### src/rtl/pkg_alu.sv
// Shared ALU-port types: token word layout and push-side framing states.
package pkg_alu;

  localparam int WIDTH_DATA = 32;

  typedef struct packed {
    logic                  acq;
    logic                  rls;
    logic [WIDTH_DATA-1:0] data;
  } tok_word_t;

  typedef enum logic {iDLE, mSG} fsm_frame;

endpackage

### src/rtl/token_fifo.sv
// Generic synchronous FIFO with extra-MSB pointers; head is read combinationally.
module token_fifo #(
  parameter int WIDTH = 34,
  parameter int DEPTH = 4,
  localparam int AW   = $clog2(DEPTH),
  localparam int PW   = AW + 1
) (
  input  logic             clock,
  input  logic             reset,
  input  logic             i_push,
  input  logic [WIDTH-1:0] i_wdata,
  input  logic             i_pop,
  output logic [WIDTH-1:0] o_rdata,
  output logic             o_full,
  output logic             o_empty,
  output logic [PW-1:0]    o_count
);

  logic [PW-1:0]    wr_ptr_q, wr_ptr_d;
  logic [PW-1:0]    rd_ptr_q, rd_ptr_d;
  logic [WIDTH-1:0] mem_q [DEPTH];
  logic             push_ok, pop_ok;

  assign o_empty = (wr_ptr_q == rd_ptr_q);
  assign o_full  = (wr_ptr_q[PW-1] != rd_ptr_q[PW-1]) &&
                   (wr_ptr_q[AW-1:0] == rd_ptr_q[AW-1:0]);
  assign o_count = wr_ptr_q - rd_ptr_q;
  assign o_rdata = mem_q[rd_ptr_q[AW-1:0]];

  // Full/empty are judged on current state, so a push at full is refused even with a pop
  assign push_ok = i_push & ~o_full;
  assign pop_ok  = i_pop & ~o_empty;

  // Next-pointer computation; pointers wrap naturally
  always_comb begin
    wr_ptr_d = wr_ptr_q;
    rd_ptr_d = rd_ptr_q;
    if (push_ok) wr_ptr_d = wr_ptr_q + PW'(1);
    if (pop_ok)  rd_ptr_d = rd_ptr_q + PW'(1);
  end

  // Pointer registers
  always_ff @(posedge clock) begin
    if (reset) begin
      wr_ptr_q <= '0;
      rd_ptr_q <= '0;
    end else begin
      wr_ptr_q <= wr_ptr_d;
      rd_ptr_q <= rd_ptr_d;
    end
  end

  // Storage write; contents are don't-care after reset
  always_ff @(posedge clock) begin
    if (push_ok) mem_q[wr_ptr_q[AW-1:0]] <= i_wdata;
  end

endmodule

### src/rtl/port_token_buffer.sv
// Elastic input stage ahead of the ALU port synchroniser: FIFO, link backpressure,
// framing tracking and sticky error flags.
module port_token_buffer
  import pkg_alu::*;
#(
  parameter int WIDTH_DATA = pkg_alu::WIDTH_DATA,
  parameter int DEPTH      = 4,
  parameter int SKID       = 2,
  localparam int CW        = $clog2(DEPTH) + 1
) (
  input  logic                  clock,
  input  logic                  reset,
  input  logic                  I_Valid,
  input  logic                  I_Acq,
  input  logic                  I_Rls,
  input  logic [WIDTH_DATA-1:0] I_Data,
  input  logic                  I_Nack,
  output logic                  O_Valid,
  output logic                  O_Acq,
  output logic                  O_Rls,
  output logic [WIDTH_DATA-1:0] O_Data,
  output logic                  O_Nack,
  output logic [CW-1:0]         O_Count,
  output logic                  O_InMsg,
  output logic                  O_Overflow,
  output logic                  O_ProtoErr
);

  localparam logic [CW-1:0] NACK_TH = CW'(DEPTH - SKID);

  tok_word_t     wr_word, rd_word;
  logic          full, empty, push, pop;
  logic [CW-1:0] count, count_next;

  fsm_frame frame_q, frame_d;
  logic     nack_q, nack_d;
  logic     inmsg_q, inmsg_d;
  logic     ovf_q, ovf_d;
  logic     perr_q, perr_d;

  assign wr_word = '{acq: I_Acq, rls: I_Rls, data: I_Data};
  assign push    = I_Valid & ~full;
  assign pop     = ~empty & ~I_Nack;

  token_fifo #(
    .WIDTH (($bits(tok_word_t))),
    .DEPTH (DEPTH)
  ) u_fifo (
    .clock   (clock),
    .reset   (reset),
    .i_push  (push),
    .i_wdata (wr_word),
    .i_pop   (pop),
    .o_rdata (rd_word),
    .o_full  (full),
    .o_empty (empty),
    .o_count (count)
  );

  assign O_Valid    = ~empty;
  assign O_Acq      = ~empty & rd_word.acq;
  assign O_Rls      = ~empty & rd_word.rls;
  assign O_Data     = empty ? '0 : rd_word.data;
  assign O_Count    = count;
  assign O_Nack     = nack_q;
  assign O_InMsg    = inmsg_q;
  assign O_Overflow = ovf_q;
  assign O_ProtoErr = perr_q;

  assign count_next = count + CW'(push) - CW'(pop);

  // Framing FSM, backpressure threshold, pop-side message flag and sticky errors
  always_comb begin
    frame_d = frame_q;
    nack_d  = (count_next >= NACK_TH);
    inmsg_d = inmsg_q;
    ovf_d   = ovf_q | (I_Valid & full);
    perr_d  = perr_q;

    if (push) begin
      unique case (frame_q)
        iDLE: begin
          // Acq+Rls together is a complete one-word message
          if (I_Rls && !I_Acq) perr_d  = 1'b1;
          if (I_Acq && !I_Rls) frame_d = mSG;
        end
        mSG: begin
          if (I_Acq) perr_d  = 1'b1;
          if (I_Rls) frame_d = iDLE;
        end
        default: frame_d = iDLE;
      endcase
    end

    if (pop) begin
      if (rd_word.rls)      inmsg_d = 1'b0;
      else if (rd_word.acq) inmsg_d = 1'b1;
    end
  end

  // Control state registers
  always_ff @(posedge clock) begin
    if (reset) begin
      frame_q <= iDLE;
      nack_q  <= 1'b0;
      inmsg_q <= 1'b0;
      ovf_q   <= 1'b0;
      perr_q  <= 1'b0;
    end else begin
      frame_q <= frame_d;
      nack_q  <= nack_d;
      inmsg_q <= inmsg_d;
      ovf_q   <= ovf_d;
      perr_q  <= perr_d;
    end
  end

endmodule
### config.mk
export PLATFORM = asap7
export DESIGN_NAME = port_token_buffer
export DESIGN_NICKNAME = d
export VERILOG_FILES = /design/src/rtl/pkg_alu.sv /design/src/rtl/token_fifo.sv /design/src/rtl/port_token_buffer.sv
export SDC_FILE = /design/constraint.sdc
export NUM_CORES = 1
export LEC_CHECK = 0
export BUFFER_PORTS_ARGS = -buffer_cell BUFx2_ASAP7_75t_R
export CAP_MARGIN = 10
export CORE_UTILIZATION = 40
export CORNER = BC
export CTS_BUF_LIST = BUFx8_ASAP7_75t_R
export DETAILED_ROUTE_END_ITERATION = 8
export GPL_TIMING_DRIVEN = 1
export PLACE_DENSITY = 0.64
export SYNTH_ARGS = -nofsm -noshare
export SYNTH_HDL_FRONTEND = slang
export SYNTH_SLANG_ARGS = --single-unit
### constraint.sdc
# times in ps, capacitances in fF
create_clock -name clock -period 250 [get_ports clock]
set_input_delay 50 -clock clock [delete_from_list [all_inputs] [get_ports clock]]
set_output_delay 50 -clock clock [all_outputs]
set_load 1 [all_outputs]
# == After elaboration in Yosys (flattened, before gate mapping) ==
# Memory sizes are Yosys's and may differ from the RTL's. A register that Yosys moved wholly into a read port is not among the register bits.
# Cells that the tools add are included.
# classes
n_eq_ne,5
mux,13
div,0
magnitude_cmp,1
shifts,0
addsub,5
mul,0
bitwise_logic,12
reduce_logical,8
# op_table
cell,count
$mux 32,1
$mux 1,8
$and 1x1->1,7
$add 3x1->3 const B,2
$mux 2,2
$ne 2x2->1 const B,2
$not 1->1,4
$pmux 1 s2,2
$add 3x1->3,1
$eq 3x3->1,1
$ge 3x2->1 const B,1
$logic_and 1x1->1,3
$reduce_and 3->1,1
$sub 3x1->3,1
$sub 3x3->3,1
$eq 2x2->1,1
$logic_not 1->1,2
$reduce_and 2->1,1
$reduce_bool 2->1,1
$ne 1x1->1,1
$or 1x1->1,1
# word_totals
n_memories,1
romBits,0
latch_bits,0
regBits,11
ramBits,136
# memory_table
memory,words,word_bits,read_ports,rd_ports_with_merged_regs,wr,line_no,source
u_fifo.mem_q,4,34,1,1,1,token_fifo.sv:21,logic [WIDTH-1:0] mem_q [DEPTH];

# == Depth between registers and ports, before layout ==
# Gate-level depths: netlist (run 1).
# logic_depth
ltp_word,7
mapped_depth,8
depth_no_buf,6

# == Cells and area by module ==
# Synthesis (run 1) repeated with hierarchy kept, for this count alone.
# hier_totals
cells_unflattened,874
area_unflattened_um2,106.755
# by_module_without_submodules
module,cells_per_inst,seq_area_each_um2,instances,area_per_inst_um2
token_fifo,799,41.990,1,99.290
port_token_buffer,75,1.458,1,7.465

# == Least setup slack after synthesis (run 1) ==
# No wires, ideal clock.
# synth_timing
kind,reg2out
start,register u_fifo.wr_ptr_q[1]
end,output O_Data[22]
path_stages_with_launch,7
arrival_ps,181.6
required_ps,200.0
setup_slack_ps,18.4
cell_sequence,DFFHQNx1 > BUFx2 > XNOR2x2 > AND3x1 > INVx2 > BUFx2 > OA21x2
# synth_between
elab_chain_len,2
# synth_lines
item,line_no,source
start: declaration,token_fifo.sv:19,"logic [PW-1:0] wr_ptr_q, wr_ptr_d;"
start signal: assignment,token_fifo.sv:48,wr_ptr_q <= wr_ptr_d;
$eq 3x3->1,token_fifo.sv:24,assign o_empty = (wr_ptr_q == rd_ptr_q);
$mux 32,port_token_buffer.sv:63,assign O_Data = empty ? '0 : rd_word.data;
end: declaration,port_token_buffer.sv:21,"output logic [WIDTH_DATA-1:0] O_Data,"
# No other way between the ends.

==> flow_summary.ini, run 1 <==
[cts]
cts_buffers = 17
cts_tree = done
h-tree-depth = 4
cts_hold_buf = 0
cts_root_buf = BUFx8
numClockSinks = 149
clk_pin_slew_worst_paths_ps = 15
clk_latency_ps = 49
cts_buffer_depth = 2

[placed_design]
gp_congestion = 0.532
port_buffers = 79
dpl.hpwl_mm = 1.43

[cells_and_area]
drive_gt1_share_pct = 42.6
finalNetCount = 985
finalCoreUtilization_pct = 46.8
area_delta_synth_final_pct = 14.4
diodes = 0

[sta]
slew_headroom_pct = 76.9
max_freq_mhz = 3850
worstMarginPinSlew_ps = 74.1
setup_ws_ps = -9.44
finalMaxSlewViolations = 0
finalHoldViolCount = 0
setup-tns-final_ps = -154
report.final.setup_viol = 34
hold_ws_ps = 8.85
min_period_ps = 259
skew_ps = 4.02
period_share_pct = 104
grt_setup_unrepaired = true

[setup_path]
crit_type = reg -> out
critPathArrivalTime_ps = 209
startpoint_type = flip-flop
path_max_fanout = 18
crit_slowest_cell = DFFHQNx3
crit_chain = BUFx6f, BUFx12f, NAND2x1, OA211x2, OA21x2, BUFx3
required_ps = 200
critPathCaptureType = output pin
max_stage_delay_ps = 52
cp.buffers_inverters = 3
path_delay_family = flip-flops

[drt]
drt_iter0_drc = 205
detail-route-antenna-nets = 0
m4WireLength_um = 200
dr.pass1.iters = 4
highest_layer = M5
drt-m2-wl_um = 983
wl_per_cell_um = 2.18
routed-wl-m3_mm = 1.10
via_count = 7729
wirelength_mm = 2.35
vias_per_cell = 7.18
drc = 0

[floorplan]
chipHeight_um = 18.3
num_io_pins = 80
core_area_um2 = 258
initial_utilization_pct = 40.9
fp.dieW_um = 18.3
die_area_um2 = 333
num_rows = 59

[logic_synthesis]
synthArstFlopShare_pct = 0
synth.area.top_cells = DFFHQNx1 (41%), AND3x1 (8.8%), OA211x2 (7.9%)
syn_avg_cell_area_um2 = 0.123
synthCells = 859
synth.net_count = 898
synth_warnings = 1
yosys.area.top_type = DFFHQNx1
seq_area_frac_synth_pct = 41.1
synth_most_common_cell = DFFHQNx1
synth_common_cells = DFFHQNx1 (149), INVx1 (147), AND3x1 (106), AO21x2 (73)
syn_area_um2 = 106
ys.flop_type = DFFHQNx1
synth_top_area_share_pct = 41.1
ys_types = 31
ys_seq_elements = 149

[global_routing]
grt.overflow.total = 0
grt_pass1_wl_mm = 3.65
grt_max_degree = 56
grt_pass1_vias = 7062
grt_use_total_pct = 8.43

[outcome]
failed_checks = negative setup slack
status = finished, violations left

[pwr]
vdd_drop_max_uv = 7620
p_leak_uw = 0.0782
cellPowerDensity_nw_per_um2 = 32100

[run]
drv_cap = 0

[min_path]
hp-class = in -> reg
==> sequential cells by signal, indices dropped and copies added (netlist names), named ones only <==
name / flops
O_InMsg: 1
O_Nack: 1
O_Overflow: 1
O_ProtoErr: 1
frame_q: 1
u_fifo.mem_q: 136
u_fifo.rd_ptr_q: 3
u_fifo.wr_ptr_q: 3
==> what timing repair did <==
action | CTS | global route
endpoints found under the setup margin | 37 | 36
pin swaps | 6 | 1
setup buffers | 12 | 2
cloned | 5 | 1
hold endpoints to repair | 0 | 0
gates resized for setup | 37 | 13
==> layout make-up <==
class	instances	area [um^2]
Sequential cell	149	43.5
Clock inverter	11	1.71
Tap cell	118	3.44
Multi-Input combinational cell	496	49.5
Fill cell	1376	137
Inverter	149	6.60
Timing Repair Buffer	133	12.5
Clock buffer	21	3.67
==> metrics by stage <==
step	worst slack [ps]	power, uW	std cells	area [um^2]
global placement	24.0	3030	1025	112
global route	-13.1	4000	1077	121
finish	-9.44	3880	1077	121
detailed placement	21.0	3030	1025	112
CTS	-7.14	3880	1074	120
floorplan	18.4	2800	859	106
==> layer usage <==
layer | GRT usage [%] | vias to the layer above
M7 | 0 | -
M6 | 0 | 0
M5 | 2.53 | 0
M4 | 2.11 | 73
M3 | 16.2 | 404
M2 | 20.4 | 4223
M1 | - | 3029
==> cells in the final DEF, fill, tap and decap left out, types with 2 or more instances in the layout <==
cell type	netlist	layout
AO21x2	73	73
OR4x1	2	2
NAND2x2	3	3
BUFx3	5	55
BUFx6f	18	9
AND4x1	2	2
AO31x2	2	2
OA211x2	72	72
OAI21x1	3	3
INVx2	1	2
XOR2x2	2	2
INVx5	0	3
NOR2x1	5	4
AND3x1	106	105
DFFHQNx1	149	148
OR3x1	37	37
BUFx2	40	59
INVx4	1	4
NAND2x1	69	69
OA21x2	72	72
BUFx4f	2	3
BUFx12f	0	6
AOI21x1	3	3
AND2x2	6	6
BUFx8	0	21
CKINVDCx5p33	0	3
XNOR2x2	5	5
INVx1	147	146
AO21x1	28	28
==> power by group <==
group	total [uW]	leakage [uW]	switching [uW]	internal [uW]
clock network	791	0.00405	381	410
logic	1440	0.0508	618	818
registers	1650	0.0234	148	1510
total	3880	0.0782	1150	2730
==> cells by family (layout without fill, tap and decap cells) <==
group                    count (synthesis)  in the layout  synth area share, %
AO/OA/AOI/OAI                          256            256                 26.0
XOR/XNOR                                 8              8                 1.23
adder cells (fa/ha/maj)                  1              1                0.193
buffers and inverters                  214            314                 12.1
flip-flops                             149            149                 41.1
AND/OR/NAND/NOR                        231            231                 19.4
==> path summary, 6_finish.rpt <==
check,start,to,slack (ps),depth (start not counted)
max,flip-flop,O_Data[23],-9,6
min,reset,u_fifo.wr_ptr_q[1],9,2
max reg2reg,u_fifo.wr_ptr_q[0],u_fifo.mem_q[1][8],15,7
min reg2reg,u_fifo.mem_q[0][33],u_fifo.mem_q[0][33],37,1
No activity file was read; power rests on OpenSTA's default activity.
==> run 2: changes to the inputs <==
--- a/config.mk
+++ b/config.mk
@@ -7,12 +7,14 @@
 export LEC_CHECK = 0
 export BUFFER_PORTS_ARGS = -buffer_cell BUFx2_ASAP7_75t_R
 export CAP_MARGIN = 10
+export CORE_ASPECT_RATIO = 1.75
 export CORE_UTILIZATION = 40
 export CORNER = BC
 export CTS_BUF_LIST = BUFx8_ASAP7_75t_R
 export DETAILED_ROUTE_END_ITERATION = 8
 export GPL_TIMING_DRIVEN = 1
 export PLACE_DENSITY = 0.64
+export SLEW_MARGIN = 20
 export SYNTH_ARGS = -nofsm -noshare
 export SYNTH_HDL_FRONTEND = slang
 export SYNTH_SLANG_ARGS = --single-unit
==> flow_summary.ini, run 2 (synthesis gave the netlist of run 1 again) <==
[sta]
finalMaxSlewViolations = 0
setup_ws_ps = -14.2
worstMarginPinSlew_ps = 82.1
max_freq_mhz = 3790
setup-tns-final_ps = -323
period_share_pct = 106
finalHoldViolCount = 0
report.final.setup_viol = 34
slew_headroom_pct = 74.4
grt_setup_unrepaired = true
min_period_ps = 264
skew_ps = 2.97

[floorplan]
fp.dieW_um = 14.3
initial_utilization_pct = 40.4
num_io_pins = 80
chipHeight_um = 23.5
die_area_um2 = 336
core_area_um2 = 261
num_rows = 79

[cts]
cts_tree = done
cts_buffers = 17
clk_pin_slew_worst_paths_ps = 12
cts_root_buf = BUFx8
h-tree-depth = 4
clk_latency_ps = 48
numClockSinks = 149
cts_buffer_depth = 2

[setup_path]
path_max_fanout = 7
required_ps = 200
path_delay_family = flip-flops
cp.buffers_inverters = 3
max_stage_delay_ps = 56
critPathCaptureType = output pin
startpoint_type = flip-flop
crit_slowest_cell = DFFHQNx3
crit_chain = BUFx6f, BUFx16f, NAND2x1, OA211x2, OA21x2, BUFx3
crit_type = reg -> out
critPathArrivalTime_ps = 214

[cells_and_area]
final_area_um2 = 123
diodes = 0
drive_gt1_share_pct = 42.5
finalNetCount = 987
most-common-layout-cells = INVx1 (153), DFFHQNx1 (145), AND3x1 (105)
n_fill_cell = 1395
area_delta_synth_final_pct = 15.9
largest_register_ffs = 136
final_common_cell = INVx1

[global_routing]
grt_pass1_vias = 7004
grt_use_total_pct = 8.96
grt.overflow.total = 0
grt_pass1_wl_mm = 3.74
grt_max_degree = 47

[drt]
m4WireLength_um = 181
wl_per_cell_um = 2.24
drt-m2-wl_um = 884
drt_iter0_drc = 84
via_count = 7638
detail-route-antenna-nets = 0
routed-wl-m3_mm = 1.37
dr.pass1.iters = 4
vias_per_cell = 6.83
wirelength_mm = 2.50
drc = 0

[outcome]
failed_checks = negative setup slack
status = finished, violations left

[placed_design]
place_area_um2 = 113
gp_congestion = 0.526
port_buffers = 79
dpl.hpwl_mm = 1.49

[min_path]
hp-class = in -> reg

[pwr]
cellPowerDensity_nw_per_um2 = 31200
p_leak_uw = 0.0817
vdd_drop_max_uv = 7360

[run]
drv_cap = 0
-- run 2: report_power, final --
group | internal (uW) | switching, uW | leakage (uW)
clock | 346 | 349 | 0.00328
sequential | 1510 | 150 | 0.0235
combinational | 838 | 636 | 0.0549
-- run 2: worst paths after layout --
kind                                     startpoint                  end  slack (ps)  cells past startpoint
worst max-delay path                      flip-flop            O_Data[3]         -14                      6
worst min-delay path                          reset              frame_q          10                      2
worst max register to register   u_fifo.rd_ptr_q[0]  u_fifo.mem_q[2][20]          15                      7
worst min register to register  u_fifo.mem_q[1][33]  u_fifo.mem_q[1][33]          38                      1
-- run 2: routing by layer --
layer / global-route usage, % / vias up / share of wire, %
M1: - / 3033 / -
M2: 17.5 / 4162 / 35
M3: 20.7 / 378 / 55
M4: 2.33 / 65 / 7.2
M5: 2.56 / 0 / 2.7
M6: 0 / 0 / 0
M7: 0 / - / 0
-- run 2: repair_timing --
action,in CTS,in global routing
pin swaps,12,4
gates cloned,7,4
hold buffers,0,0
gates resized for setup,58,11
setup buffers,15,0
endpoints found under the setup margin,37,36
-- run 2: metrics by stage --
| stage | hold slack (ps) | util, % | setup WS, ps | cells | total power [uW] |
|---|---|---|---|---|---|
| floorplan | 36.6 | - | 18.4 | 859 | 2800 |
| global placement | 37.5 | 43.3 | 23.3 | 1061 | 3030 |
| detailed placement | 37.7 | 43.3 | 21.7 | 1061 | 3030 |
| CTS | 7.96 | 46.6 | -13.1 | 1115 | 3820 |
| global route | 8.83 | 46.9 | -18.5 | 1119 | 3940 |
| finish | 10.3 | 46.9 | -14.2 | 1119 | 3830 |
-- run 2: final cells by class --
type / count / area [um^2] / area share, %
multi-input combinational: 496 / 49.7 / 40.5
sequential: 149 / 43.5 / 35.5
timing repair buffer: 135 / 14.1 / 11.5
inverter: 149 / 6.62 / 5.40
tap: 158 / 4.61 / 3.76
clock buffer: 18 / 3.15 / 2.57
clock inverter: 14 / 0.889 / 0.726
==> run 3: changes to the inputs <==
--- a/config.mk
+++ b/config.mk
@@ -13,7 +13,7 @@
 export CTS_BUF_LIST = BUFx8_ASAP7_75t_R
 export DETAILED_ROUTE_END_ITERATION = 8
 export GPL_TIMING_DRIVEN = 1
-export PLACE_DENSITY = 0.64
+export PLACE_DENSITY = 0.66
 export SLEW_MARGIN = 20
 export SYNTH_ARGS = -nofsm -noshare
 export SYNTH_HDL_FRONTEND = slang
==> flow_summary.ini, run 3 (synthesis gave the netlist of run 1 again) <==
[setup_path]
critPathCaptureType = output pin
worstSetupEndpoint = O_Data[8]
reg2reg_to = u_fifo.mem_q[2][6]
timing.rr.start = u_fifo.rd_ptr_q[0]
critPathArrivalTime_ps = 212
startpoint_type = flip-flop
path_max_fanout = 14
crit_type = reg -> out
rr_worst_depth = 7
r2r_setup_slack_ps = 15
required_ps = 200

[cells_and_area]
n_fill_cell = 1427
most-common-layout-cells = INVx1 (148), DFFHQNx1 (146), AND3x1 (105)
diodes = 0
final_common_cell = INVx1
largest_register_ffs = 136
finalCoreUtilization_pct = 47.2
final_area_um2 = 123
drive_gt1_share_pct = 43.6
area_delta_synth_final_pct = 16.7
finalNetCount = 990

[cts]
numClockSinks = 149
clk_pin_slew_worst_paths_ps = 13
cts_root_buf = BUFx8
cts_buffer_depth = 2
h-tree-depth = 4
clk_latency_ps = 48
cts_tree = done
cts_buffers = 17
cts_hold_buf = 0

[sta]
worstMarginPinSlew_ps = 77.2
period_share_pct = 105
setup-tns-final_ps = -315
slew_headroom_pct = 75.9
finalMaxSlewViolations = 0
skew_ps = 2.44
report.final.setup_viol = 34
grt_setup_unrepaired = true
min_period_ps = 262
max_freq_mhz = 3820
setup_ws_ps = -12.0
finalHoldViolCount = 0

[pwr]
cellPowerDensity_nw_per_um2 = 31200
p_leak_uw = 0.0832
vdd_drop_max_uv = 6670
p_total_uw = 3850

[drt]
wl_per_cell_um = 2.26
dr.pass1.iters = 4
vias_per_cell = 6.90
detail-route-antenna-nets = 0
via_count = 7745
drt_iter0_drc = 158
drc = 0
wirelength_mm = 2.54

[floorplan]
core_area_um2 = 261
num_rows = 79
num_io_pins = 80
chipHeight_um = 23.5
die_area_um2 = 336
initial_utilization_pct = 40.4
fp.dieW_um = 14.3

[global_routing]
grt_max_degree = 57
grt.overflow.total = 0
grt_pass1_wl_mm = 3.76
grt_use_total_pct = 8.98
grt_pass1_vias = 7216

[placed_design]
gp_congestion = 0.517
place_area_um2 = 113
port_buffers = 79
dpl.hpwl_mm = 1.49

[min_path]
min_path_cells = 2
hp-class = in -> reg

[outcome]
failed_checks = negative setup slack
status = finished, violations left

[run]
drv_cap = 0
## run 3: changes by cell type in the layout (fill, tap and decap cells not counted), sizes merged
| cell | delta |
|---|---|
| BUF | +2 |
| INV | +1 |
## run 3: repair_timing
item / in CTS / in global routing
resized for setup: 40 / 15
setup buffers: 12 / 5
gates cloned: 9 / 4
pin swaps: 13 / 8
setup endpoints to repair: 36 / 36
## run 3: worst min path at each step
stage | endpoint | start
after floorplan | u_fifo.mem_q[0][33] | u_fifo.mem_q[0][33]
after global placement | u_fifo.mem_q[0][33] | u_fifo.mem_q[0][33]
after detailed placement | u_fifo.mem_q[1][33] | u_fifo.mem_q[1][33]
after CTS | frame_q | reset
after global routing | frame_q | reset
final | frame_q | reset
## run 3: critical path, stage by stage (launching register included)
cell	delay [ps]
DFFHQNx3	58
BUFx6f	20
BUFx16f	19
NAND2x1	6
OA211x2	25
OA21x2	17
BUFx2	13
## run 3: layout make-up
type                    instances  area (um^2)  area share (%)
multi-input cells             496         50.0            40.5
well taps                     158         4.61            3.74
inverters                     149         6.63            5.38
clock inverters                15         1.11           0.899
clock buffers                  17         2.97            2.41
repair buffers                138         14.5            11.8
flip-flops and latches        149         43.5            35.3
## run 3: through the flow
| step | hold slack, ps | instances | setup slack [ps] |
|---|---|---|---|
| after floorplan | 36.6 | 859 | 18.4 |
| after global placement | 37.4 | 1060 | 12.2 |
| after detailed placement | 37.6 | 1060 | 13.2 |
| after CTS | 8.58 | 1113 | -12.2 |
| after global routing | 8.56 | 1122 | -17.8 |
| final | 10.6 | 1122 | -12.0 |
## run 3: report_power, final
| group | leakage (uW) | total, uW | switching, uW | internal (uW) |
|---|---|---|---|---|
| Sequential | 0.0235 | 1660 | 153 | 1510 |
| Combinational | 0.0563 | 1490 | 637 | 848 |
| Clock | 0.00334 | 700 | 365 | 335 |
| Total | 0.0832 | 3850 | 1160 | 2690 |
## run 3: layer usage
| layer | up-vias | routed length (um) | GRT usage [%] |
|---|---|---|---|
| M7 | - | 0 | 0 |
| M6 | 0 | 0 | 0 |
| M5 | 2 | 73 | 2.90 |
| M4 | 59 | 184 | 2.21 |
| M3 | 378 | 1390 | 20.5 |
| M2 | 4267 | 889 | 17.7 |
| M1 | 3039 | - | - |
